`src/rtl/mux_arb_pkg.sv`:
```
// Shared types and defaults for the round-robin mux arbiter.
package mux_arb_pkg;

   typedef enum logic {
      IDLE  = 1'b0,
      GRANT = 1'b1
   } arb_state_e;

   localparam int DEF_N = 4;
   localparam int DEF_W = 8;

endpackage

```
`src/rtl/rr_pick.sv`:
```
// Round-robin priority pick: first set request at or after ptr, modulo N.
module rr_pick #(
   parameter int N  = 4,
   parameter int IW = $clog2(N)
) (
   input  logic [N-1:0]  req,
   input  logic [IW-1:0] ptr,
   output logic          found,
   output logic [IW-1:0] idx
);

   logic [IW-1:0] cand;

   // Scan from the farthest offset down so the nearest set bit wins last.
   always_comb begin
      found = |req;
      idx   = '0;
      cand  = '0;
      for (int i = N - 1; i >= 0; i--) begin
         cand = ptr + IW'(i);
         if (req[cand]) idx = cand;
      end
   end

endmodule

```
`src/rtl/rr_mux_arbiter.sv`:
```
// Round-robin arbiter driving an N:1 data mux; one word per grant, IDLE bubble between grants.
module rr_mux_arbiter
   import mux_arb_pkg::*;
#(
   parameter int N = DEF_N,
   parameter int W = DEF_W
) (
   input  logic                 clk,
   input  logic                 rst,
   input  logic [N-1:0]         req,
   input  logic [N*W-1:0]       data,
   input  logic                 out_ready,
   output logic                 out_valid,
   output logic [W-1:0]         out_data,
   output logic [$clog2(N)-1:0] gnt_idx,
   output logic [N-1:0]         ack
);

   localparam int IW = $clog2(N);

   arb_state_e    state_q, state_d;
   logic [IW-1:0] ptr_q, ptr_d;
   logic [IW-1:0] gnt_q, gnt_d;
   logic          pick_found;
   logic [IW-1:0] pick_idx;
   logic [W-1:0]  slice [N];

   rr_pick #(.N(N), .IW(IW)) u_pick (
      .req   (req),
      .ptr   (ptr_q),
      .found (pick_found),
      .idx   (pick_idx)
   );

   for (genvar k = 0; k < N; k++) begin : g_slice
      assign slice[k] = data[k*W +: W];
   end

   always_ff @(posedge clk) begin
      if (rst) begin
         state_q <= IDLE;
         ptr_q   <= '0;
         gnt_q   <= '0;
      end else begin
         state_q <= state_d;
         ptr_q   <= ptr_d;
         gnt_q   <= gnt_d;
      end
   end

   always_comb begin
      state_d   = state_q;
      ptr_d     = ptr_q;
      gnt_d     = gnt_q;
      out_valid = 1'b0;
      ack       = '0;
      case (state_q)
         IDLE: begin
            if (pick_found) begin
               gnt_d   = pick_idx;
               state_d = GRANT;
            end
         end
         GRANT: begin
            out_valid = req[gnt_q];
            if (!req[gnt_q]) begin
               state_d = IDLE;
            end else if (out_ready) begin
               // A coincident reset cancels the transfer, so no ack escapes.
               ack[gnt_q] = ~rst;
               ptr_d      = gnt_q + IW'(1);
               state_d    = IDLE;
            end
         end
         default: state_d = IDLE;
      endcase
   end

   assign out_data = (state_q == GRANT) ? slice[gnt_q] : '0;
   assign gnt_idx  = gnt_q;

endmodule

```
`config.mk`:
```
export PLATFORM = asap7
export DESIGN_NAME = rr_mux_arbiter
export DESIGN_NICKNAME = d
export VERILOG_FILES = /design/src/rtl/mux_arb_pkg.sv /design/src/rtl/rr_pick.sv /design/src/rtl/rr_mux_arbiter.sv
export SDC_FILE = /design/constraint.sdc
export NUM_CORES = 1
export LEC_CHECK = 0
export BUFFER_PORTS_ARGS = -buffer_cell BUFx2_ASAP7_75t_R
export CORE_ASPECT_RATIO = 0.7
export CORE_UTILIZATION = 25
export CORNER = WC
export DETAILED_ROUTE_END_ITERATION = 16
export GPL_ROUTABILITY_DRIVEN = 0
export PLACE_DENSITY = 0.49
export SLEW_MARGIN = 20
export SYNTH_ARGS = -nofsm -noshare
export SYNTH_HDL_FRONTEND = slang
export SYNTH_SLANG_ARGS = --single-unit
```
`constraint.sdc`:
```
# times in ps, capacitances in fF
create_clock -name clk -period 530 [get_ports clk]
set_input_delay 26.5 -clock clk [delete_from_list [all_inputs] [get_ports clk]]
set_output_delay 26.5 -clock clk [all_outputs]
set_load 1 [all_outputs]
```
==> results of run 1 <==
cells by family after synthesis:
family	Yosys count	synth area share, %
xor+xnor	1	1.30
flops	5	11.8
compound gates	47	41.9
buf+inv	30	17.1
simple gates	38	27.9
metrics by stage:
step	setup WS [ps]	power [mW]
2_1_floorplan	172	0.0385
3_3_place_gp	106	0.0432
3_5_place_dp	102	0.0433
4_1_cts	44.2	0.0529
5_1_grt	24.5	0.0551
6_report	47.4	0.0524
routing by layer:
metal | share of wire (%) | up-vias | wire (um)
M6 | 0 | 0 | 0
M4 | 12 | 38 | 40
M1 | - | 499 | -
M3 | 42 | 97 | 135
M5 | 8.9 | 0 | 29
M2 | 37 | 608 | 120
M7 | 0 | - | 0
final cells by class:
cell class	instances	area, sq um	share of cell area (%)
multi-input combinational	86	8.81	54.4
timing repair buffer	55	4.01	24.8
sequential	5	1.46	9.00
tap	42	1.22	7.56
inverter	9	0.408	2.52
clock buffer	4	0.292	1.80
critical path: stages, from the launching register on:
cell	delay, ps
DFFHQNx1_ASAP7_75t_R	72
BUFx2_ASAP7_75t_R	77
INVx2_ASAP7_75t_R	78
AO21x1_ASAP7_75t_R	52
OR2x2_ASAP7_75t_R	35
OA211x2_ASAP7_75t_R	52
BUFx2_ASAP7_75t_R	32
flip-flops by register name, summed over array words and instances, names as in the netlist:
register / flops
state_q: 1
ptr_q: 2
gnt_idx: 2
worst max-delay path by stage:
| stage | start | end | cells past startpoint |
|---|---|---|---|
| after CTS | gnt_idx[0]$_SDFFE_PP0P_ | out_data[0] | 6 |
| after detailed placement | gnt_idx[0]$_SDFFE_PP0P_ | out_data[0] | 6 |
| after global routing | gnt_idx[0]$_SDFFE_PP0P_ | out_data[0] | 6 |
| after floorplan | gnt_idx[0]$_SDFFE_PP0P_ | out_data[0] | 6 |
| final | gnt_idx[0]$_SDFFE_PP0P_ | out_data[0] | 6 |
| after global placement | gnt_idx[0]$_SDFFE_PP0P_ | out_data[0] | 6 |
cells in the final DEF (no fill, tap or decap):
cell | Yosys | layout
OAI21x1_ASAP7_75t_R | 1 | 1
AOI211x1_ASAP7_75t_R | 3 | 3
INVx1_ASAP7_75t_R | 8 | 8
NOR2x1_ASAP7_75t_R | 1 | 1
AO32x1_ASAP7_75t_R | 3 | 3
OA21x2_ASAP7_75t_R | 2 | 2
INVx2_ASAP7_75t_R | 1 | 1
OR2x2_ASAP7_75t_R | 8 | 8
XOR2x2_ASAP7_75t_R | 1 | 1
NAND2x1_ASAP7_75t_R | 2 | 2
AND3x1_ASAP7_75t_R | 3 | 3
DFFHQNx1_ASAP7_75t_R | 5 | 5
AO221x1_ASAP7_75t_R | 2 | 2
AOI22x1_ASAP7_75t_R | 1 | 1
OA211x2_ASAP7_75t_R | 12 | 12
AND5x1_ASAP7_75t_R | 4 | 4
OR4x1_ASAP7_75t_R | 1 | 1
AO31x2_ASAP7_75t_R | 1 | 1
AND2x2_ASAP7_75t_R | 19 | 19
BUFx2_ASAP7_75t_R | 15 | 59
AO21x1_ASAP7_75t_R | 22 | 22
power by group through the flow:
stage,clock [mW],sequential (mW),combinational (mW)
floorplan,0,0.0118,0.0267
global placement,0,0.0115,0.0318
detailed placement,0,0.0114,0.0318
CTS,0.00977,0.0112,0.0319
global route,0.0103,0.0113,0.0335
finish,0.00958,0.0112,0.0316
==> run summary, run 1 <==
The routing usage on M3 is 9.37%. The count of routing violations after the opening detailed-route iteration came out at 33. Sorting the synthesized cells by how often they occur yields 22 x AO21x1_ASAP7_75t_R, 19 x AND2x2_ASAP7_75t_R, 15 x BUFx2_ASAP7_75t_R, 12 x OA211x2_ASAP7_75t_R.

The cell depth of the worst min-delay path is 3. The time the final worst path needs with I/O delays and setup came out at 483 ps. The maximum VDD drop is 0.000693 V. The overall track demand over capacity in global routing came out at 4.90%. The layer flagged by global routing as most heavily used is M2. The required time reported for the critical path endpoint came out at 503 ps.

For this block, the routed nets add up to 325 um of wire. The diode insertion count for antenna repair came out at 0. The fmax came out at 2.07 GHz.

Among all flip-flop cells after synthesis, the most frequent one is DFFHQNx1_ASAP7_75t_R. For this design the static power due to leakage is 188 nW. The synthesized design spends more area on one cell type than any other, namely AO21x1_ASAP7_75t_R. The tree is rooted in a BUFx2_ASAP7_75t_R. Setup violations remaining at the end of the flow were counted as 0. Clock-pin slew was measured on the worst setup and hold paths at 20 ps. The number of port buffers is 53.

The category of the worst setup path launch point is a flip-flop. The number of vias per cell is 6.18. The slack of the worst reg-to-reg path came out at 130 ps. The number of core rows is 21.

Counting along the longest clock path gives a buffer depth of 2. The number of global-route vias before repair came to 1240. For hold timing, the worst endpoint is state_q$_SDFF_PP0_.

The cell with the most instances after synthesis is AO21x1_ASAP7_75t_R. The pre-antenna-repair detailed-routing pass consisted of 2 iterations. The total core area came out at 47.5 sq um. The count of unresolved DRC violations after routing is 0. The net count after synthesis is 160. The final hold slack came out at 16.6 ps. The hold-fix buffer count after cts came out at 0. The critical path arrival is 456 ps.

The top-level port count is 54. The net total in the final layout is 199. Per report_power, the clock group accounts for 18.3% of the total.

The post-CTS setup-driven buffer insertion count is 0. The utilization after layout came out at 34.1%. The die covers 82.1 sq um. Global routing consumed, on the M2 layer, 10.5% of the routing resources. After synthesis, the cell types taking the most area are AO21x1_ASAP7_75t_R 16%, AND2x2_ASAP7_75t_R 13%, DFFHQNx1_ASAP7_75t_R 12%. The synthesized area came out at 12.4 sq um.

The final sum of negative setup slack came out at 0 ps. Of all flip-flops after synthesis, the portion carrying an async set or reset was 0%. In this run the most critical hold path is launched from rst. The HPWL after detailed placement came out at 271 um. The number of pins exceeding their max-slew limit in the final report was 0.

The initial cell density of the core is 26.1%. The number of synthesized register bits is 5. The logic depth of the worst register-to-register path is 5. The clock net in this run drives a total of 5 sinks. Measured against its own limit, the worst slew margin works out to 50.2%. The post-route netlist has 64.8% of its cells at a drive strength greater than 1.

The CTS tree is done. The endpoint of the lowest-slack register-to-register path is ptr_q[1]$_SDFFE_PP0P_. The number of endpoints with negative hold slack in the final report is 0.

The number of instances in the placed design is 197. In this run switching power makes up 34.3% of total power. The share of the yosys chip area belonging to registers is 11.8%. The first global-routing pass estimated 520 um of wire. The instance area after placement came out at 15.9 sq um. The slew at the pin closest to its max-slew limit is 160 ps. The finished cells cover 16.2 sq um. The residual overflow from global routing came out at 0.

The filler-free cell count of the finished design came out at 201. CTS built an H-tree with a depth of 1. Registers are responsible for 21.4% of the overall power.

The internal portion of the total power is 0.0343 mW. The via total after detailed routing came out at 1242. The worst setup path is of the reg2out kind. The worst clock skew came out at 3.26 ps.

The area share of the leading cell type in the synthesized netlist came out at 15.5%. The horizontal extent of the die is 10.4 um. The number of warnings printed during yosys synthesis is 1. In this run the worst path has a maximum fanout of 25. Dividing the detail-routed wire length by the instance count gives 1.62 um.

In this run, distinct cell masters in the synthesized netlist total 24. The total clock buffers created by CTS is 3. The clock latency of the later-clocked register in the worst-skew pair came out at 53 ps. The part of the power in combinational logic came out at 60.3%.

The number of gates resized after CTS came out at 0. The count of nets left with antenna violations once routing finished came out at 0. The reported net switching power came out at 0.0180 mW. Dividing total power by cell area gives a power density of 3240 mW/mm^2. After synthesis, the mean cell area works out to 0.102 sq um. The number of max-cap violations is 0. Synthesis handed over a netlist of 121 instances. The run finished with clean final reports. In the global route stage, M4 resource usage came out at 2.70%.

The layout overhead on the synthesized area came out at 30.9%. The final period utilization is 91.1%. The path class of the tightest hold or removal check is in2reg. Entering global routing, the biggest net connects 26 pins. The total of fill cells in the finished design is 244. The worst setup path is captured at an output port. Setup repair after global routing left no endpoint under its margin.

The beginning of the worst register-to-register path is gnt_idx[0]$_SDFFE_PP0P_. From bottom edge to top edge, the die measures 7.89 um.
Power figures use the tool's default switching activity.
==> inputs of run 2 (changes only) <==
- CORE_UTILIZATION: 25 -> 40
- PLACE_DENSITY: 0.49 -> 0.71
- REMOVE_ABC_BUFFERS: not set -> 1
- SKIP_LAST_GASP: not set -> 1
==> run summary, run 2 (synthesis results as in run 1) <==
The wire length of the first global-routing pass came out at 486 um (-6.5%). The maximum VDD drop came out at 0.000800 V (+15%). The required time reported for the critical path endpoint came out at 503 ps (about the same). The library cell used most frequently in the layout, excluding fill and tap cells, is BUFx2_ASAP7_75t_R. The wire length on M3 is 142 um (+5.2%). The share of post-route cells with drive strength above 1 came out at 64.8% (unchanged). The startpoint-to-endpoint class of the critical path is reg2out. The time the final worst path needs with I/O delays and setup came out at 457 ps (-25.7 ps). The final period utilization came out at 86.2% (-4.9 points). The final standard cell area without fillers came to 15.9 sq um (-1.8%). The post-CTS setup-driven buffer insertion count came out at 0 (unchanged). The fmax came out at 2.19 GHz (+5.6%). The critical path arrival came out at 430 ps (-26 ps).

The number of core rows is 16 (-24%). The maximum net fanout on the critical path is 22 (-12%). The number of gates resized after CTS came out at 0 (unchanged). The top cell types in the final layout, fill and taps aside, are 59 x BUFx2_ASAP7_75t_R, 22 x AO21x1_ASAP7_75t_R, 19 x AND2x2_ASAP7_75t_R. The critical path goes through BUFx2 > AND2x2 > AO21x1 > OR2x2 > OA211x2 > BUFx2. The number of port buffers is 53 (unchanged).

The startpoint identified for the worst hold timing path is rst. The most frequent cell on the critical path is BUFx2_ASAP7_75t_R. The net total in the final layout came out at 199 (unchanged). The CTS tree is done. The worst hold path belongs to the class in2reg. The residual overflow from global routing came out at 0 (unchanged). The root buffer cell chosen for the clock tree is BUFx2_ASAP7_75t_R. The HPWL after detailed placement came to 262 um (-3.1%). The total routed wire length on the M2 layer is 104 um (-13%). In this run the critical register-to-register path is launched from gnt_idx[0]$_SDFFE_PP0P_. In this design, the largest share of critical-path delay is due to buffers and inverters.

The slew at the pin closest to its max-slew limit is 144 ps (-15.8 ps). The master of the slowest instance on the critical path is DFFHQNx1_ASAP7_75t_R. The top-level port count is 54 (unchanged). The area of the multi-input gates is 8.81 sq um (unchanged). The count of unresolved DRC violations after routing is 0 (unchanged).

The worst hold path terminates at state_q$_SDFF_PP0_. The logic depth of the worst register-to-register path came to 5 (unchanged). The leakage power total is 188 nW (+0.23%). The maximum clock path buffer count is 2 (unchanged). The utilization after layout is 55.9% (+22 points). The worst clock skew came out at 2.50 ps (-0.754 ps).

The depth of the CTS H-tree is 1 (unchanged). The instance area after placement came out at 15.6 sq um (-1.8%). The count of endpoints failing setup in the final report came out at 0 (unchanged). The endpoint of the lowest-slack register-to-register path is ptr_q[0]$_SDFFE_PP0P_. The number of global-route vias before repair is 1269 (+2.3%). The number of pins exceeding their max-slew limit in the final report is 0 (unchanged). The power density normalized to cell area came out at 3280 mW/mm^2 (+1.4%). The number of endpoints with negative hold slack in the final report was 0 (unchanged). The clock transition at the registers of the reported paths is 18 ps (-2 ps).

The diode insertion count for antenna repair came out at 0 (unchanged). The count of routing violations after the opening detailed-route iteration is 13 (-61%). The slack of the worst reg-to-reg path is 148 ps (+19 ps). The length of the first detailed-routing pass in iterations was 2 (unchanged). The CTS sink count came out at 5 (unchanged). The cell depth of the worst min-delay path came out at 3 (unchanged).

The number of max-cap violations came out at 0 (unchanged). The final sum of negative setup slack is 0 ps (unchanged). The total clock buffers created by CTS is 3 (unchanged). The overall track demand over capacity in global routing came out at 6.73% (+1.8 points).

The largest incremental delay on the critical path came out at 94 ps (+16 ps). The layout overhead on the synthesized area is 28.5%. The hold-fix buffer count after cts is 0 (unchanged).

The via total after detailed routing is 1242 (unchanged). The initial cell density of the core was 43.5% (+17 points). The total length of routed wires came out at 315 um (-3.1%). The capturing element type of the critical path is an output port.

The flip-flop and latch area is 1.46 sq um (unchanged). The number of vias per cell came out at 6.50 (+5.2%). The flow ran to the end, and the final reports show no timing, DRC or antenna violations. The headroom to the max-slew limit is 55.1% (+4.9 points).

The largest net degree at the start of global routing came out at 23 (-12%). The worst path buffer plus inverter count is 2 (-1). Setup repair after global routing left no endpoint under its margin. The total core area is 28.5 sq um (-40%). The clock latency of the later-clocked register in the worst-skew pair came out at 52 ps (about the same). The wire length on M4 is 27 um (-33%). The filler-free cell count of the finished design is 191 (-5.0%).

The final routed wire length divided by cell count came out at 1.65 um (+2.0%). The number of instances in the placed design came out at 187 (-5.1%). The area enclosed by the die boundary is 57.5 sq um (-30%). The die boundary height came out at 6.65 um (-16%).

The remaining antenna violation count is 0 (unchanged). STA classifies the critical path startpoint as a flip-flop. The total of fill cells in the finished design is 178 (-27%).

The horizontal extent of the die is 8.65 um (-17%).
run 2: cell counts in the layout (fill, tap and decap cells not counted):
Identical to the previous run, type by type.
run 2: metal layers:
layer / global-route usage, % / share of wire, %
M4: 3.43 / 8.6
M3: 13.0 / 45
M5: 5.88 / 13
M7: 0 / 0
M6: 0 / 0
M2: 11.4 / 33
run 2: final cells by class:
type / count / area share [%]
Clock buffer: 4 / 1.83
Inverter: 9 / 2.57
Multi-Input combinational cell: 86 / 55.4
Sequential cell: 5 / 9.17
Tap cell: 32 / 5.87
Timing Repair Buffer: 55 / 25.2
run 2: through the flow:
step	setup slack (ps)	total power, mW	hold WS, ps
floorplan	110	0.0334	45.3
global placement	138	0.0428	77.2
detailed placement	134	0.0433	76.8
CTS	74.3	0.0525	19.7
global route	62.7	0.0544	20.4
finish	73.1	0.0522	20.3
run 2: worst register-to-register path, delay by kind of cell, from the launching register on:
kind                   cells  stage delay, ps
and+or+nand+nor            1              61
AOI/OAI and AO/OA          3             146
buffers and inverters      1              75
DFF                        1              94
run 2: worst max-delay path by stage:
stage,from,endpoint,cells past startpoint
after floorplan,gnt_idx[0]$_SDFFE_PP0P_,ptr_q[0]$_SDFFE_PP0P_,4
final,gnt_idx[0]$_SDFFE_PP0P_,out_data[6],6
after global routing,gnt_idx[0]$_SDFFE_PP0P_,out_data[6],6
after CTS,gnt_idx[0]$_SDFFE_PP0P_,out_data[2],6
after global placement,gnt_idx[0]$_SDFFE_PP0P_,out_data[2],6
after detailed placement,gnt_idx[0]$_SDFFE_PP0P_,out_data[6],6
run 2: report_power, final:
part	leakage [nW]	internal, mW	switching [mW]
Clock	3.77	0.00587	0.00346
Combinational	171	0.0181	0.0126
Sequential	13.8	0.0103	0.00172
Total	188	0.0343	0.0178
==> inputs of run 3 (changes only) <==
- CORE_UTILIZATION: 40 -> 49
- PLACE_DENSITY: 0.71 -> 0.84
==> run summary, run 3 (synthesis results as in run 1) <==
The worst setup path is launched from a flip-flop. The sequential power share came out at 23.8% (+0.7 points). The clock share of power is 17.8% (about the same). The total length of routed wires was 303 um (-3.8%). In the layout the commonest cells are 60 x BUFx2_ASAP7_75t_R, 22 x AO21x1_ASAP7_75t_R, 19 x AND2x2_ASAP7_75t_R.

The final period utilization came out at 88.2% (+2.0 points). The final standard cell area without fillers came to 15.9 sq um (+0.18%). The CTS sink count is 5 (unchanged).

The part of the power in combinational logic was 58.4% (-0.6 points). The flow ran to the end, and the final reports show no timing, DRC or antenna violations. The clock transition at the registers of the reported paths is 18 ps (about the same). The filler-free cell count of the finished design was 190 (-0.52%).

The reported net switching power came out at 0.0178 mW (+0.27%). The count of unresolved DRC violations after routing is 0 (unchanged). The headroom to the max-slew limit is 61.0% (+5.9 points).

The time the final worst path needs with I/O delays and setup was 467 ps (+10.4 ps). The worst clock skew came out at 2.25 ps (-0.249 ps). Setup repair after global routing left no endpoint under its margin. The instance area after placement is 15.6 sq um (about the same). The launch point of the worst hold path is rst. The count of endpoints failing setup in the final report is 0 (unchanged).

The post-CTS setup-driven buffer insertion count came out at 0 (unchanged). The horizontal extent of the die is 8.01 um (-7.4%). The residual overflow from global routing is 0 (unchanged). The number of instances in the placed design was 186 (-0.53%).

The share of post-route cells with drive strength above 1 is 65.6% (+0.85 points). TritonCTS built the clock tree. The clock latency of the later-clocked register in the worst-skew pair came to 52 ps (about the same).

The cell depth of the worst min-delay path is 3 (unchanged). The HPWL after detailed placement is 253 um (-3.3%). The number of port buffers came out at 53 (unchanged). The critical path arrival is 441 ps (+10 ps). The master of the slowest instance on the critical path is DFFHQNx2_ASAP7_75t_R.

The worst slack at placement is 66.2 ps (-67.6 ps). The overall track demand over capacity in global routing came out at 7.87% (+1.1 points). The number of vias per cell was 6.69 (+2.9%). The logic depth of the worst register-to-register path came out at 4 (-1). The number of core rows came out at 15 (-1). The net switching fraction of the power came out at 33.9% (-0.082 points). The slew at the pin closest to its max-slew limit was 125 ps (-18.9 ps). The die boundary height was 6.21 um (-6.7%). The total core area is 24.1 sq um (-15%). The endpoint of the lowest-slack register-to-register path is ptr_q[0]$_SDFFE_PP0P_. The initial cell density of the core is 51.5% (+8.0 points). The number of pins exceeding their max-slew limit in the final report is 0 (unchanged). The top-level port count was 54 (unchanged).

By startpoint and endpoint, the worst setup path is classified as reg2out. The length of the first detailed-routing pass in iterations is 2 (unchanged). The largest incremental delay on the critical path came out at 136 ps (+43 ps). STA classifies the critical path endpoint as an output port. In this run the critical register-to-register path is launched from gnt_idx[0]$_SDFFE_PP0P_.

The maximum clock path buffer count came out at 2 (unchanged). The final routed wire length divided by cell count is 1.59 um (-3.3%). The number of max-cap violations is 0 (unchanged). The number of global-route vias before repair was 1253 (-1.3%).

The diode insertion count for antenna repair is 0 (unchanged). The net total in the final layout came out at 200 (+0.50%). The hold-fix buffer count after cts is 0 (unchanged). The fmax was 2.14 GHz (-2.2%).

The wire length of the first global-routing pass is 491 um (+1.0%). The utilization after layout is 66.2% (+10 points). The critical path goes through INVx2 > AO21x1 > OR2x2 > OA211x2 > BUFx2. The remaining antenna violation count is 0 (unchanged). The power density normalized to cell area is 3290 mW/mm^2 (+0.33%). The maximum net fanout on the critical path came out at 22 (unchanged). The setup slack after layout is 62.7 ps (-10.4 ps). The count of routing violations after the opening detailed-route iteration was 32 (+19). The final sum of negative setup slack came out at 0 ps (unchanged). The required time reported for the critical path endpoint came out at 503 ps (about the same).

The design internal power is 0.0345 mW (+0.63%). The via total after detailed routing is 1271 (+2.3%). The min-delay analysis places its worst path in the category in2reg. The buffer type at the clock tree root is BUFx2_ASAP7_75t_R.

The worst hold path terminates at state_q$_SDFF_PP0_. The depth of the CTS H-tree came out at 1 (unchanged). The area enclosed by the die boundary came out at 49.7 sq um (-14%). The layout overhead on the synthesized area is 28.7%. The most common cell after layout, fill and taps aside is BUFx2_ASAP7_75t_R. The slack of the worst reg-to-reg path is 141 ps (-7 ps).

The maximum VDD drop came out at 0.000731 V (-8.6%). The number of endpoints with negative hold slack in the final report is 0 (unchanged). The number of gates resized after CTS was 0 (unchanged).

The leakage power total is 190 nW (+0.89%). The total clock buffers created by CTS came out at 3 (unchanged). The largest net degree at the start of global routing came out at 23 (unchanged).
run 3: worst max-delay path: cells and delay by family (launching register included):
family          cells  cell delay [ps]
buf+inv             2              111
compound gates      2              103
flops               1              136
simple gates        1               35
run 3: power by group through the flow:
stage	logic (mW)	registers, mW	clock network [mW]
floorplan	0.0204	0.0130	0
global placement	0.0303	0.0125	0
detailed placement	0.0308	0.0126	0
CTS	0.0309	0.0124	0.00936
global route	0.0321	0.0126	0.00965
finish	0.0307	0.0125	0.00933
run 3: layout make-up:
cell class              count  area, sq um
multi-input cells          86         8.81
fillers                   145         8.12
repair buffers             56         4.08
flip-flops and latches      5         1.47
well taps                  30        0.875
inverters                   9        0.408
clock buffers               4        0.292
run 3: worst max path at each step:
stage / start / end / depth (start not counted)
after detailed placement: gnt_idx[0]$_SDFFE_PP0P_ / out_data[6] / 5
final: gnt_idx[0]$_SDFFE_PP0P_ / out_data[6] / 5
after floorplan: gnt_idx[0]$_SDFFE_PP0P_ / ptr_q[0]$_SDFFE_PP0P_ / 4
after CTS: gnt_idx[0]$_SDFFE_PP0P_ / out_data[6] / 5
after global routing: gnt_idx[0]$_SDFFE_PP0P_ / out_data[6] / 5
after global placement: gnt_idx[0]$_SDFFE_PP0P_ / out_data[1] / 5
run 3: stage by stage:
| step | hold WS (ps) | power, mW |
|---|---|---|
| final | 23.3 | 0.0525 |
| after CTS | 22.6 | 0.0526 |
| after global placement | 76.6 | 0.0428 |
| after detailed placement | 79.0 | 0.0434 |
| after floorplan | 45.3 | 0.0334 |
| after global routing | 22.8 | 0.0544 |
run 3: metal layers:
| layer | global-route usage, % | vias up | routed length (um) |
|---|---|---|---|
| M1 | - | 501 | - |
| M2 | 14.1 | 619 | 90 |
| M3 | 15.7 | 111 | 144 |
| M4 | 3.27 | 40 | 31 |
| M5 | 6.10 | 0 | 37 |
| M6 | 0 | 0 | 0 |
| M7 | 0 | - | 0 |
